--- config.mk ---
export PLATFORM = asap7
export DESIGN_NAME = fp_addsub_align
export DESIGN_NICKNAME = d
export VERILOG_FILES = /design/src/rtl/fp_addsub_align.sv
export SDC_FILE = /design/constraint.sdc
export NUM_CORES = 1
export LEC_CHECK = 0
export ABC_AREA = 1
export BUFFER_PORTS_ARGS = -buffer_cell BUFx2_ASAP7_75t_R
export CORE_MARGIN = 1
export CORE_UTILIZATION = 50
export CORNER = BC
export CTS_CLUSTER_DIAMETER = 8
export DETAILED_ROUTE_END_ITERATION = 7
export PLACE_DENSITY = 0.81
export SLEW_MARGIN = 25
export SYNTH_ARGS = -nofsm -noshare
export SYNTH_HDL_FRONTEND = slang
export SYNTH_SLANG_ARGS = --single-unit
--- constraint.sdc ---
# times in ps, capacitances in fF
create_clock -name clock -period 560 [get_ports clock]
set_input_delay 56 -clock clock [delete_from_list [all_inputs] [get_ports clock]]
set_output_delay 56 -clock clock [all_outputs]
set_load 5 [all_outputs]
--- src/rtl/fp_addsub_align.sv ---
// fp_addsub_align: operand preparation for the serial binary32 add/sub core.
// Unpacks A and B, applies op to B's sign, classifies NaN/inf, orders the
// operands by magnitude and right-aligns the smaller significand one bit per
// clock with sticky collection.
//
// state | meaning
// ------+---------------------------------------------------------------
// IDLE  | waiting for start; outputs hold the previous result
// LOAD  | classify, compare magnitudes, swap, compute the shift count
// ALIGN | shift the smaller significand right one bit per clock
// DONE  | ready pulse; aligned operands are valid
module fp_addsub_align #(
  parameter int MAX_SHIFT = 26
) (
  input  logic        clock,
  input  logic        reset,
  input  logic        start,
  input  logic        op,
  input  logic [31:0] data_a,
  input  logic [31:0] data_b,
  output logic        busy,
  output logic        ready,
  output logic [7:0]  exp_o,
  output logic [26:0] man_l_o,
  output logic [26:0] man_s_o,
  output logic        sign_l_o,
  output logic        sign_s_o,
  output logic        eff_sub_o,
  output logic        swapped_o,
  output logic        special_valid_o,
  output logic [31:0] special_o
);

  localparam int         CW          = $clog2(MAX_SHIFT + 1);
  localparam logic [7:0] MAX_SHIFT_E = 8'(MAX_SHIFT);
  localparam logic [31:0] QNAN       = 32'h7FC0_0000;

  typedef enum logic [1:0] {
    S_IDLE  = 2'd0,
    S_LOAD  = 2'd1,
    S_ALIGN = 2'd2,
    S_DONE  = 2'd3
  } state_t;

  state_t        r_state;
  logic [31:0]   r_a;
  logic [31:0]   r_b;
  logic          r_op;
  logic [CW-1:0] r_cnt;

  logic          w_sa;
  logic          w_sb;
  logic [7:0]    w_ea;
  logic [7:0]    w_eb;
  logic [22:0]   w_fa;
  logic [22:0]   w_fb;
  logic          w_nan_a;
  logic          w_nan_b;
  logic          w_inf_a;
  logic          w_inf_b;
  logic          w_swap;
  logic [7:0]    w_el;
  logic [7:0]    w_es;
  logic [22:0]   w_fl;
  logic [22:0]   w_fs;
  logic          w_sl;
  logic          w_ss;
  logic [7:0]    w_el_adj;
  logic [7:0]    w_es_adj;
  logic [26:0]   w_man_l;
  logic [26:0]   w_man_s;
  logic [7:0]    w_diff;
  logic [CW-1:0] w_shift;
  logic          w_special;
  logic [31:0]   w_special_val;
  logic [26:0]   w_shifted;

  // Unpack the captured operands; op=0 means subtract, which flips B's sign.
  assign w_sa = r_a[31];
  assign w_sb = r_b[31] ^ ~r_op;
  assign w_ea = r_a[30:23];
  assign w_eb = r_b[30:23];
  assign w_fa = r_a[22:0];
  assign w_fb = r_b[22:0];

  assign w_nan_a = (w_ea == 8'hFF) && (w_fa != 23'd0);
  assign w_nan_b = (w_eb == 8'hFF) && (w_fb != 23'd0);
  assign w_inf_a = (w_ea == 8'hFF) && (w_fa == 23'd0);
  assign w_inf_b = (w_eb == 8'hFF) && (w_fb == 23'd0);

  // {exp,frac} orders magnitudes directly; ties keep A as the larger operand.
  assign w_swap = (r_b[30:0] > r_a[30:0]);
  assign w_el   = w_swap ? w_eb : w_ea;
  assign w_es   = w_swap ? w_ea : w_eb;
  assign w_fl   = w_swap ? w_fb : w_fa;
  assign w_fs   = w_swap ? w_fa : w_fb;
  assign w_sl   = w_swap ? w_sb : w_sa;
  assign w_ss   = w_swap ? w_sa : w_sb;

  // Denormals and zero share the scale of exponent 1 with no hidden bit.
  assign w_el_adj = (w_el == 8'd0) ? 8'd1 : w_el;
  assign w_es_adj = (w_es == 8'd0) ? 8'd1 : w_es;
  assign w_man_l  = {(w_el != 8'd0), w_fl, 3'b000};
  assign w_man_s  = {(w_es != 8'd0), w_fs, 3'b000};

  // Beyond MAX_SHIFT every significand bit has already folded into sticky.
  assign w_diff  = w_el_adj - w_es_adj;
  assign w_shift = (w_diff > MAX_SHIFT_E) ? CW'(MAX_SHIFT) : w_diff[CW-1:0];

  // One alignment step: logical right shift, bit 0 accumulates lost bits.
  assign w_shifted = {1'b0, man_s_o[26:2], man_s_o[1] | man_s_o[0]};

  // Special-value priority: NaN, inf-inf, then a lone (or same-signed) inf.
  always_comb begin
    w_special     = 1'b0;
    w_special_val = 32'd0;
    if (w_nan_a || w_nan_b) begin
      w_special     = 1'b1;
      w_special_val = QNAN;
    end else if (w_inf_a && w_inf_b && (w_sa != w_sb)) begin
      w_special     = 1'b1;
      w_special_val = QNAN;
    end else if (w_inf_a) begin
      w_special     = 1'b1;
      w_special_val = {w_sa, 8'hFF, 23'd0};
    end else if (w_inf_b) begin
      w_special     = 1'b1;
      w_special_val = {w_sb, 8'hFF, 23'd0};
    end
  end

  // Sequencer with registered outputs; results hold from DONE until next start.
  always_ff @(posedge clock or negedge reset) begin
    if (!reset) begin
      r_state         <= S_IDLE;
      r_a             <= 32'd0;
      r_b             <= 32'd0;
      r_op            <= 1'b0;
      r_cnt           <= '0;
      busy            <= 1'b0;
      ready           <= 1'b0;
      exp_o           <= 8'd0;
      man_l_o         <= 27'd0;
      man_s_o         <= 27'd0;
      sign_l_o        <= 1'b0;
      sign_s_o        <= 1'b0;
      eff_sub_o       <= 1'b0;
      swapped_o       <= 1'b0;
      special_valid_o <= 1'b0;
      special_o       <= 32'd0;
    end else begin
      case (r_state)
        S_IDLE: begin
          ready <= 1'b0;
          if (start) begin
            r_a     <= data_a;
            r_b     <= data_b;
            r_op    <= op;
            busy    <= 1'b1;
            r_state <= S_LOAD;
          end
        end

        S_LOAD: begin
          exp_o           <= w_el_adj;
          man_l_o         <= w_man_l;
          man_s_o         <= w_man_s;
          sign_l_o        <= w_sl;
          sign_s_o        <= w_ss;
          eff_sub_o       <= w_sl ^ w_ss;
          swapped_o       <= w_swap;
          special_valid_o <= w_special;
          special_o       <= w_special_val;
          r_cnt           <= w_shift;
          if (w_special || (w_shift == '0)) begin
            busy    <= 1'b0;
            ready   <= 1'b1;
            r_state <= S_DONE;
          end else begin
            r_state <= S_ALIGN;
          end
        end

        S_ALIGN: begin
          man_s_o <= w_shifted;
          r_cnt   <= r_cnt - CW'(1);
          if (r_cnt == CW'(1)) begin
            busy    <= 1'b0;
            ready   <= 1'b1;
            r_state <= S_DONE;
          end
        end

        S_DONE: begin
          ready   <= 1'b0;
          r_state <= S_IDLE;
        end

        default: begin
          busy    <= 1'b0;
          ready   <= 1'b0;
          r_state <= S_IDLE;
        end
      endcase
    end
  end

endmodule

# Word level (Yosys, flattened, before mapping)
# Index checks and enable logic that the tools add are counted.
# Widths: inputs -> output; s select.
[totals]
regBits = 170
latch_bits = 0
mem_bits_rw = 0
rom_bits = 0
in_bits = 68
out_inout_bits = 101
elab_cells = 89
n_memories = 0
[classes]
n_addsub = 2
multipliers = 0
div = 0
n_lt_le_gt_ge = 2
eq_ne = 10
shifts = 0
muxes = 30
n_bitwise = 4
n_reduce_logical = 25
[op_table]
columns = ["cell", "n"]
rows = [
  ["$mux 32", 4],
  ["$pmux 27 s2", 1],
  ["$logic_not 23->1", 2],
  ["$mux 23", 2],
  ["$reduce_bool 23->1", 2],
  ["$mux 8", 4],
  ["$gt 31x31->1", 1],
  ["$eq 8x8->1 const B", 2],
  ["$logic_not 8->1", 2],
  ["$reduce_bool 8->1", 2],
  ["$mux 1", 12],
  ["$pmux 5 s2", 1],
  ["$gt 8x5->1 const B", 1],
  ["$pmux 2 s4", 1],
  ["$sub 8x8->8", 1],
  ["$logic_and 1x1->1", 6],
  ["$ne 2x2->1 const B", 3],
  ["$pmux 1 s3", 2],
  ["$reduce_and 2->1", 3],
  ["$eq 5x1->1 const B", 1],
  ["$logic_not 5->1", 1],
  ["$mux 5", 1],
  ["$sub 5x1->5 const B", 1],
  ["$eq 2x2->1 const B", 2],
  ["12 further kinds", 15],
]

# Depth between registers and ports, before layout
# Gate-level depths: netlist (run 1).
[logic_depth]
ltp_word = 11
mapped_depth = 26
ltp_nobuf = 23

# Worst setup path after synthesis (run 1)
# No wires, ideal clock.
[synth_path]
path_kind = "register to register"
start = "reg r_b[25]"
end = "reg r_cnt[0]"
setup_time_ps = 15.0
t_arrival_ps = 397.6
required_time_ps = 545.0
path_slack_ps = 147.4
path_stages_with_launch = 24
path_buffers = 1
synth_period_minus_slack_ps = 412.6
cell_sequence = "DFFASRHQNx1 XNOR2x1 INVx3 NOR2x2 NAND2x2 INVx3 NAND2x2 NOR2x2 OAI21x1 AOI21x1 BUFx12f NAND2x2 NAND2x2 NOR2x1 NAND2x1 OAI21x1 AOI21x1 NOR2x2 XOR2x2 AND3x1 OR3x1 AND2x2 NAND2x1 AOI21x1"
[synth_between]
elab_chain_cells = 8
word_cells_on_any_way = 11
classes_between = "add/sub: 1; order compare: 2; mux: 6; reduce/logical: 2"
[synth_lines]
columns = ["item", "line_no", "rtl"]
rows = [
  ["start: declaration", "47", "logic [31:0] r_b;"],
  ["start signal: assignment", "157", "r_b <= data_b;"],
  ["$gt 31x31->1", "92", "assign w_swap = (r_b[30:0] > r_a[30:0]);"],
  ["$mux 8 (on tied branches)", "93, 94", ""],
  ["$logic_not 8->1 (on tied branches)", "101, 102", ""],
  ["$mux 8 (on tied branches)", "101, 102", ""],
  ["$sub 8x8->8 *", "107", "assign w_diff = w_el_adj - w_es_adj;"],
  ["$gt 8x5->1", "108", "assign w_shift = (w_diff > MAX_SHIFT_E) ? CW'(MAX_SHIFT) : w_diff[CW-1:0];"],
  ["$mux 5 *", "108", ""],
  ["$pmux 5 s2 *", "152", "case (r_state)"],
  ["end signal: assignment", "174", "r_cnt <= w_shift;"],
  ["end signal: assignment", "186", "r_cnt <= r_cnt - CW'(1);"],
  ["end: declaration", "49", "logic [CW-1:0] r_cnt;"],
]
# Mark *: on every way between the ends. The rest lies on a longest branch, timed or not.
# A chain may end at the register's enable or synchronous reset.

# Worst setup path after layout (run 1)
[layout_path]
start = "reg r_a[25]"
end = "reg r_cnt[0]"
[layout_between]
elab_chain_cells = 8
word_cells_on_any_way = 11
classes_between = "add/sub: 1; order compare: 2; mux: 6; reduce/logical: 2"
[layout_lines]
columns = ["item", "line_no", "rtl"]
rows = [
  ["start: declaration", "46", "logic [31:0] r_a;"],
  ["start signal: assignment", "156", "r_a <= data_a;"],
  ["$gt 31x31->1", "92", ""],
  ["$mux 8 (on tied branches)", "93, 94", ""],
  ["$logic_not 8->1 (on tied branches)", "101, 102", ""],
  ["$mux 8 (on tied branches)", "101, 102", ""],
  ["$sub 8x8->8 *", "107", ""],
  ["$gt 8x5->1", "108", ""],
  ["$mux 5 *", "108", ""],
  ["$pmux 5 s2 *", "152", ""],
]
# Marked as above.

==> flow_summary.json, run 1 <==
{
  "cts-buffers-inserted": 17,
  "cts-resized-gates": 0,
  "crit_chain": "XNOR2x1 > INVx3 > NOR2x2 > NAND2x2 > NOR2x1 > NAND2x1 > AOI21x1 > OAI21x1 > BUFx3 > NAND2x1 > NAND2x2 > NOR2x1 > NAND2x1 > OAI21x1 > AOI21x1 > NOR2x2 > XOR2x2 > AND3x1 > OR3x1 > AND2x2 > NAND2x1 > AOI21x1",
  "synth-seq-cells": 140,
  "worst_path_max_delay_cell": "DFFASRHQNx1_ASAP7_75t_R",
  "status": "finished, final reports clean",
  "cp.required_ps": 607,
  "core_area_sq_um": 290,
  "yosys-top-cells-area": "DFFASRHQNx1_ASAP7_75t_R (36%), NAND2x1_ASAP7_75t_R (13%), OA21x2_ASAP7_75t_R (6.3%), NOR2x1_ASAP7_75t_R (6.0%), BUFx2_ASAP7_75t_R (4.5%)",
  "seq_area_frac_synth": 0.362,
  "worst_slew_pin_slew_ps": 234,
  "worst-setup-path-type": "reg2reg",
  "grt_usage": 0.103,
  "number_of_clock_sinks": 140,
  "horizontal_die_dimension_um": 19.1,
  "die_height_um": 19.1,
  "stdcell_area_sq_um": 167,
  "synth_cell_types": 38,
  "route.final.wire_length_mm": 3.10,
  "clock_pin_slew_on_the_worst_setup_and_hold_paths_ps": 16,
  "initial_core_utilization": 0.505,
  "timing.final.max_slew_violations": 0,
  "overflow": 0,
  "m3_length_mm": 1.40,
  "timing.final.crit_share": 0.899,
  "max_freq_ghz": 1.99,
  "crit_buf_inv": 2,
  "ant_nets": 0,
  "drt_drc_violations_left": 0,
  "placed_cell_area_sq_um": 160,
  "critical_path.startpoint_type": "flop",
  "ys_dominant_reg_cell": "DFFASRHQNx1_ASAP7_75t_R",
  "placement_rows": 63,
  "wirelength_m2_mm": 1.23,
  "dp.final_hpwl_mm": 2.39,
  "worst_skew_pair.late_latency_ps": 65,
  "wl_m4_um": 376,
  "cell_type_contributing_the_most_total_cell_area_after_synthesis": "DFFASRHQNx1_ASAP7_75t_R",
  "timing.critical_path.max_delay_family": "simple AND/OR/NAND/NOR gates",
  "number_of_nets_in_the_layout": 1448,
  "finalWorstPathRequiredPeriod_ps": 503,
  "numPortBuffers": 143,
  "mostFrequentLayoutCell": "NAND2x1_ASAP7_75t_R",
  "post_synth_instance_area_sq_um": 147,
  "cts_tree": "done",
  "finalHoldViolCount": 0,
  "vias": 10500,
  "ioPinCount": 169,
  "fp.dieArea_sq_um": 366,
  "signal_arrival_time_at_the_worst_endpoint_ps": 551,
  "netlist.area_leader.share": 0.362,
  "clockRootBuffer": "BUFx4_ASAP7_75t_R",
  "final_weighted_congestion_in_routability_driven_placement": 0.567,
  "postSynthAreaPerCell_sq_um": 0.127,
  "grt_setup_unrepaired": "no",
  "finalSetupTns_ps": 0,
  "layout-drive-gt1-share": 0.266,
  "routed_via_density": 6.88,
  "hold_class": "in2reg",
  "clockBufferDepth": 2,
  "max-cap-violations": 0,
  "grt_first_pass_wirelength_mm": 4.83,
  "post_syn_instances": 1152,
  "grt_start_max_net_pins": 75,
  "count_of_routing_violations_after_the_opening_detailed_route_iteration": 299,
  "multiInputGateArea_sq_um": 77.4,
  "drt-pass1-iter-count": 4,
  "finalSetupViolCount": 0,
  "async_reset_ff_frac": 1.00,
  "yosysWarningCount": 1,
  "worstSetupEndpointType": "flop",
  "worst_clock_skew_ps": 5.63,
  "drt-wirelength-per-cell_um": 2.04,
  "maximum_fanout_encountered_on_the_critical_timing_path": 20,
  "vias_in_the_first_global_route": 9374,
  "cp_common_cell": "NAND2x1_ASAP7_75t_R",
  "syn2layout_area_growth_pct": 13.6,
  "fillCellCount": 1550,
  "critical-path-max-stage-delay_ps": 66,
  "sequential_standard_cell_area_sq_um": 53.1,
  "htree_levels": 4,
  "max_slew_margin": 0.270,
  "most-common-layout-cells": "NAND2x1_ASAP7_75t_R (213), INVx1_ASAP7_75t_R (149), BUFx2_ASAP7_75t_R (149)",
  "antenna_cells_inserted": 0
}
state kept, by name (all words and copies together), names as in the netlist:
register   count
special_o      3
man_s_o       27
r_cnt          5
sign_s_o       1
r_a           32
busy           1
ready          1
r_op           1
r_state        2
swapped_o      1
sign_l_o       1
exp_o          8
eff_sub_o      1
man_l_o       24
r_b           32
path summary, 6_finish.rpt:
kind / startpoint / endpoint / slack, ps / cells after the start
worst max-delay path: r_a[25] / r_cnt[0] / 57 / 22
worst min-delay path: data_a[16] / r_a[16] / 4 / 2
worst max register to register: r_a[25] / r_cnt[0] / 57 / 22
worst min register to register: man_l_o[13] / man_l_o[13] / 38 / 1
max in group asynchronous: reset / r_b[28] / 439 / 2
min in group asynchronous: reset / man_s_o[9] / 7 / 1
through the flow:
| stage | std cells | util | hold WS, ps | worst slack, ps |
|---|---|---|---|---|
| global route | 1519 | 0.574 | 1.05 | 39.7 |
| CTS | 1519 | 0.574 | 0.0226 | 60.3 |
| finish | 1519 | 0.574 | 3.73 | 56.5 |
| detailed placement | 1481 | 0.550 | 38.0 | 66.3 |
| floorplan | 1315 | - | 36.9 | 147 |
| global placement | 1481 | 0.550 | 37.9 | 79.3 |
worst reg2reg max path: stages, from the launching register on:
cell and delay (ps):
DFFASRHQNx1_ASAP7_75t_R 66, XNOR2x1_ASAP7_75t_R 33, INVx3_ASAP7_75t_R 15, NOR2x2_ASAP7_75t_R 16
NAND2x2_ASAP7_75t_R 15, NOR2x1_ASAP7_75t_R 15, NAND2x1_ASAP7_75t_R 12, AOI21x1_ASAP7_75t_R 9
OAI21x1_ASAP7_75t_R 64, BUFx3_ASAP7_75t_R 46, NAND2x1_ASAP7_75t_R 14, NAND2x2_ASAP7_75t_R 12
NOR2x1_ASAP7_75t_R 11, NAND2x1_ASAP7_75t_R 10, OAI21x1_ASAP7_75t_R 16, AOI21x1_ASAP7_75t_R 24
NOR2x2_ASAP7_75t_R 13, XOR2x2_ASAP7_75t_R 29, AND3x1_ASAP7_75t_R 18, OR3x1_ASAP7_75t_R 13
AND2x2_ASAP7_75t_R 18, NAND2x1_ASAP7_75t_R 8, AOI21x1_ASAP7_75t_R 9
Yosys cell counts, drive strengths merged, types with 10 or more instances:
| library cell | count |
|---|---|
| NAND2 | 231 |
| INV | 154 |
| DFFASRHQN | 140 |
| BUF | 115 |
| NOR2 | 105 |
| OA21 | 91 |
| AO21 | 64 |
| OAI21 | 46 |
| AND3 | 35 |
| AOI21 | 35 |
| XOR2 | 29 |
| AO221 | 23 |
| XNOR2 | 20 |
| AO22 | 16 |
| AND2 | 10 |
metal layers:
layer | share of wire | up-vias | GRT usage
M2 | 0.40 | 5700 | 0.263
M5 | 0.029 | 0 | 0.0253
M4 | 0.12 | 94 | 0.0313
M3 | 0.45 | 742 | 0.189
M6 | 0 | 0 | 0
M1 | - | 3922 | -
M7 | 0 | - | 0
cell type report:
cell class,count,share of cell area
well taps,126,0.0221
inverters,154,0.0410
clock buffers,18,0.0207
multi-input cells,741,0.465
repair buffers,161,0.0719
tie cells,165,0.0433
clock inverters,14,0.0179
flip-flops and latches,140,0.319
repair_timing:
item	in CTS	in global routing
hold buffers	6	0
endpoints found under the hold margin	6	0
setup buffers	0	0
kinds of logic (layout without fill, tap and decap cells):
| logic type | after synthesis | count (layout) | share of synthesized area |
|---|---|---|---|
| and+or+nand+nor | 408 | 408 | 0.260 |
| AOI/OAI and AO/OA | 283 | 283 | 0.211 |
| buffers and inverters | 269 | 347 | 0.111 |
| DFF | 140 | 140 | 0.362 |
| xor gates and xnor gates | 49 | 49 | 0.0540 |
| other | 2 | 165 | 0.000597 |
| adders and majority gates | 1 | 1 | 0.000895 |
Power of run 1 is left out: the tool's default activity adds up to more than one toggle a clock period on the data nets, which glitch-free logic cannot reach.
==> run 2, diff against run 1 <==
--- a/config.mk
+++ b/config.mk
@@ -8,11 +8,11 @@
 export ABC_AREA = 1
 export BUFFER_PORTS_ARGS = -buffer_cell BUFx2_ASAP7_75t_R
 export CORE_MARGIN = 1
-export CORE_UTILIZATION = 50
+export CORE_UTILIZATION = 36
 export CORNER = BC
 export CTS_CLUSTER_DIAMETER = 8
 export DETAILED_ROUTE_END_ITERATION = 7
-export PLACE_DENSITY = 0.81
+export PLACE_DENSITY = 0.64
 export SLEW_MARGIN = 25
 export SYNTH_ARGS = -nofsm -noshare
 export SYNTH_HDL_FRONTEND = slang
==> run 2 against run 1 <==
First-iteration DRC count down 5.4%; register-to-register slack improved by 8 ps; die area grew 35%; sequential cell count unchanged; critical path depth is 2 higher; clock-buffer cell count unchanged; clock skew fell by 0.14 ps; sequential share of layout area decreased by 0.49 points; global-route usage decreased by 1.9 points; non-clock buffer count increased by 13; critical endpoint is now busy; largest cell class unchanged; highest routed layer unchanged.
==> flow_summary.json, run 2 (synthesized netlist as in run 1, its figures left out) <==
{
  "status": "finished, final reports clean",
  "fp.dieArea_sq_um": 492,
  "placed_cell_area_sq_um": 161,
  "maximum_fanout_encountered_on_the_critical_timing_path": 19,
  "number_of_clock_sinks": 140,
  "clockBufferDepth": 2,
  "crit_chain": "XNOR2x1 > INVx3 > NOR2x2 > NAND2x2 > INVx3 > NAND3x1 > INVx1 > NAND2x1 > OAI21x1 > BUFx3 > NAND2x1 > NAND2x2 > NOR2x1 > NAND2x1 > OAI21x1 > AOI21x1 > OAI21x1 > NAND2x1 > XOR2x1 > NAND3x1 > OAI21x1 > NAND2x1 > AOI21x1 > OAI21x1",
  "clock_pin_slew_on_the_worst_setup_and_hold_paths_ps": 14,
  "timing.final.crit_share": 0.884,
  "finalHoldViolCount": 0,
  "overflow": 0,
  "max-cap-violations": 0,
  "dp.final_hpwl_mm": 2.64,
  "worst_skew_pair.late_latency_ps": 66,
  "critical_path.startpoint_type": "flop",
  "vias_in_the_first_global_route": 9277,
  "m3_length_mm": 1.49,
  "cp.required_ps": 609,
  "die_height_um": 22.2,
  "numPortBuffers": 143,
  "crit_buf_inv": 4,
  "route.final.wire_length_mm": 3.39,
  "timing.critical_path.max_delay_family": "simple AND/OR/NAND/NOR gates",
  "mostFrequentLayoutCell": "NAND2x1_ASAP7_75t_R",
  "ant_nets": 0,
  "clockRootBuffer": "BUFx4_ASAP7_75t_R",
  "worstSetupEndpointType": "flop",
  "timing.final.max_slew_violations": 0,
  "grt_setup_unrepaired": "no",
  "dp_cells": 1502,
  "number_of_nets_in_the_layout": 1461,
  "antenna_cells_inserted": 0,
  "worst_path_max_delay_cell": "DFFASRHQNx1_ASAP7_75t_R",
  "count_of_routing_violations_after_the_opening_detailed_route_iteration": 283,
  "layout-drive-gt1-share": 0.273,
  "drt_drc_violations_left": 0,
  "grt_first_pass_wirelength_mm": 5.16,
  "critical-path-max-stage-delay_ps": 66,
  "hold_class": "in2async",
  "htree_levels": 4,
  "cts-buffers-inserted": 17,
  "finalSetupTns_ps": 0,
  "cts-resized-gates": 0,
  "ioPinCount": 169,
  "core_area_sq_um": 402,
  "finalSetupViolCount": 0,
  "layout.core_utilization": 0.420,
  "wl_m4_um": 320,
  "grt_start_max_net_pins": 83,
  "finalWorstPathRequiredPeriod_ps": 495,
  "vias": 10400,
  "drt-pass1-iter-count": 4,
  "final_weighted_congestion_in_routability_driven_placement": 0.583,
  "largestRegisters": "r_a x32, r_b x32, man_s_o x27",
  "stdcell_area_sq_um": 169,
  "syn2layout_area_growth_pct": 15.4,
  "horizontal_die_dimension_um": 22.2,
  "placement_rows": 74,
  "routed_via_density": 6.69,
  "layoutNonFillerInstCount": 1554,
  "signal_arrival_time_at_the_worst_endpoint_ps": 544,
  "worst-setup-path-type": "reg2reg",
  "max_freq_ghz": 2.02,
  "grt_usage": 0.0847,
  "cts_tree": "done",
  "initial_core_utilization": 0.364,
  "most-common-layout-cells": "NAND2x1_ASAP7_75t_R (213), BUFx2_ASAP7_75t_R (162), INVx1_ASAP7_75t_R (149)",
  "drt-wirelength-per-cell_um": 2.18,
  "max_slew_margin": 0.313,
  "wirelength_m2_mm": 1.48,
  "worst_clock_skew_ps": 5.50,
  "worst_slew_pin_slew_ps": 220,
  "highest-signal-layer": "M5"
}
-- run 2: layout make-up --
| class | instances | area, sq um |
|---|---|---|
| well taps | 148 | 4.32 |
| clock inverters | 14 | 3.47 |
| flip-flops and latches | 140 | 53.1 |
| multi-input cells | 741 | 77.4 |
| tie cells | 165 | 7.22 |
| repair buffers | 174 | 13.3 |
| fillers | 2024 | 233 |
| inverters | 154 | 6.84 |
| clock buffers | 18 | 3.60 |
-- run 2: routing by layer --
metal,track usage,up-vias
M7,0,-
M4,0.0315,100
M3,0.150,551
M2,0.214,5799
M6,0,0
M1,-,3949
M5,0.0219,0
-- run 2: path summary, 6_finish.rpt --
kind	slack, ps	cells past startpoint	from	to
worst max register to register	65	24	r_a[25]	busy
min in group clock	5	2	data_b[6]	r_b[6]
worst min-delay path	4	1	reset	man_s_o[8]
worst min register to register	38	1	man_l_o[12]	man_l_o[12]
max in group asynchronous	444	2	reset	r_b[22]
worst max-delay path	65	24	r_a[25]	busy
-- run 2: metrics by stage --
step | setup WS [ps] | hold slack (ps)
6_report | 64.9 | 4.09
5_1_grt | 49.4 | 0.350
4_1_cts | 67.4 | 0.0336
3_5_place_dp | 73.5 | 38.2
3_3_place_gp | 77.9 | 37.9
2_1_floorplan | 147 | 36.9
-- run 2: worst register-to-register path: cells and delay by family, from the launching register on --
kind / cells / stage delay [ps]
flops: 1 / 66
simple gates: 11 / 144
buf+inv: 4 / 81
compound gates: 7 / 136
xor+xnor: 2 / 54
-- run 2: repair_timing --
item                                   in CTS  in global routing
setup buffers                               0                  0
hold buffers                                0                 20
endpoints found under the hold margin       0                 20
Power of run 2 is left out for the same reason.
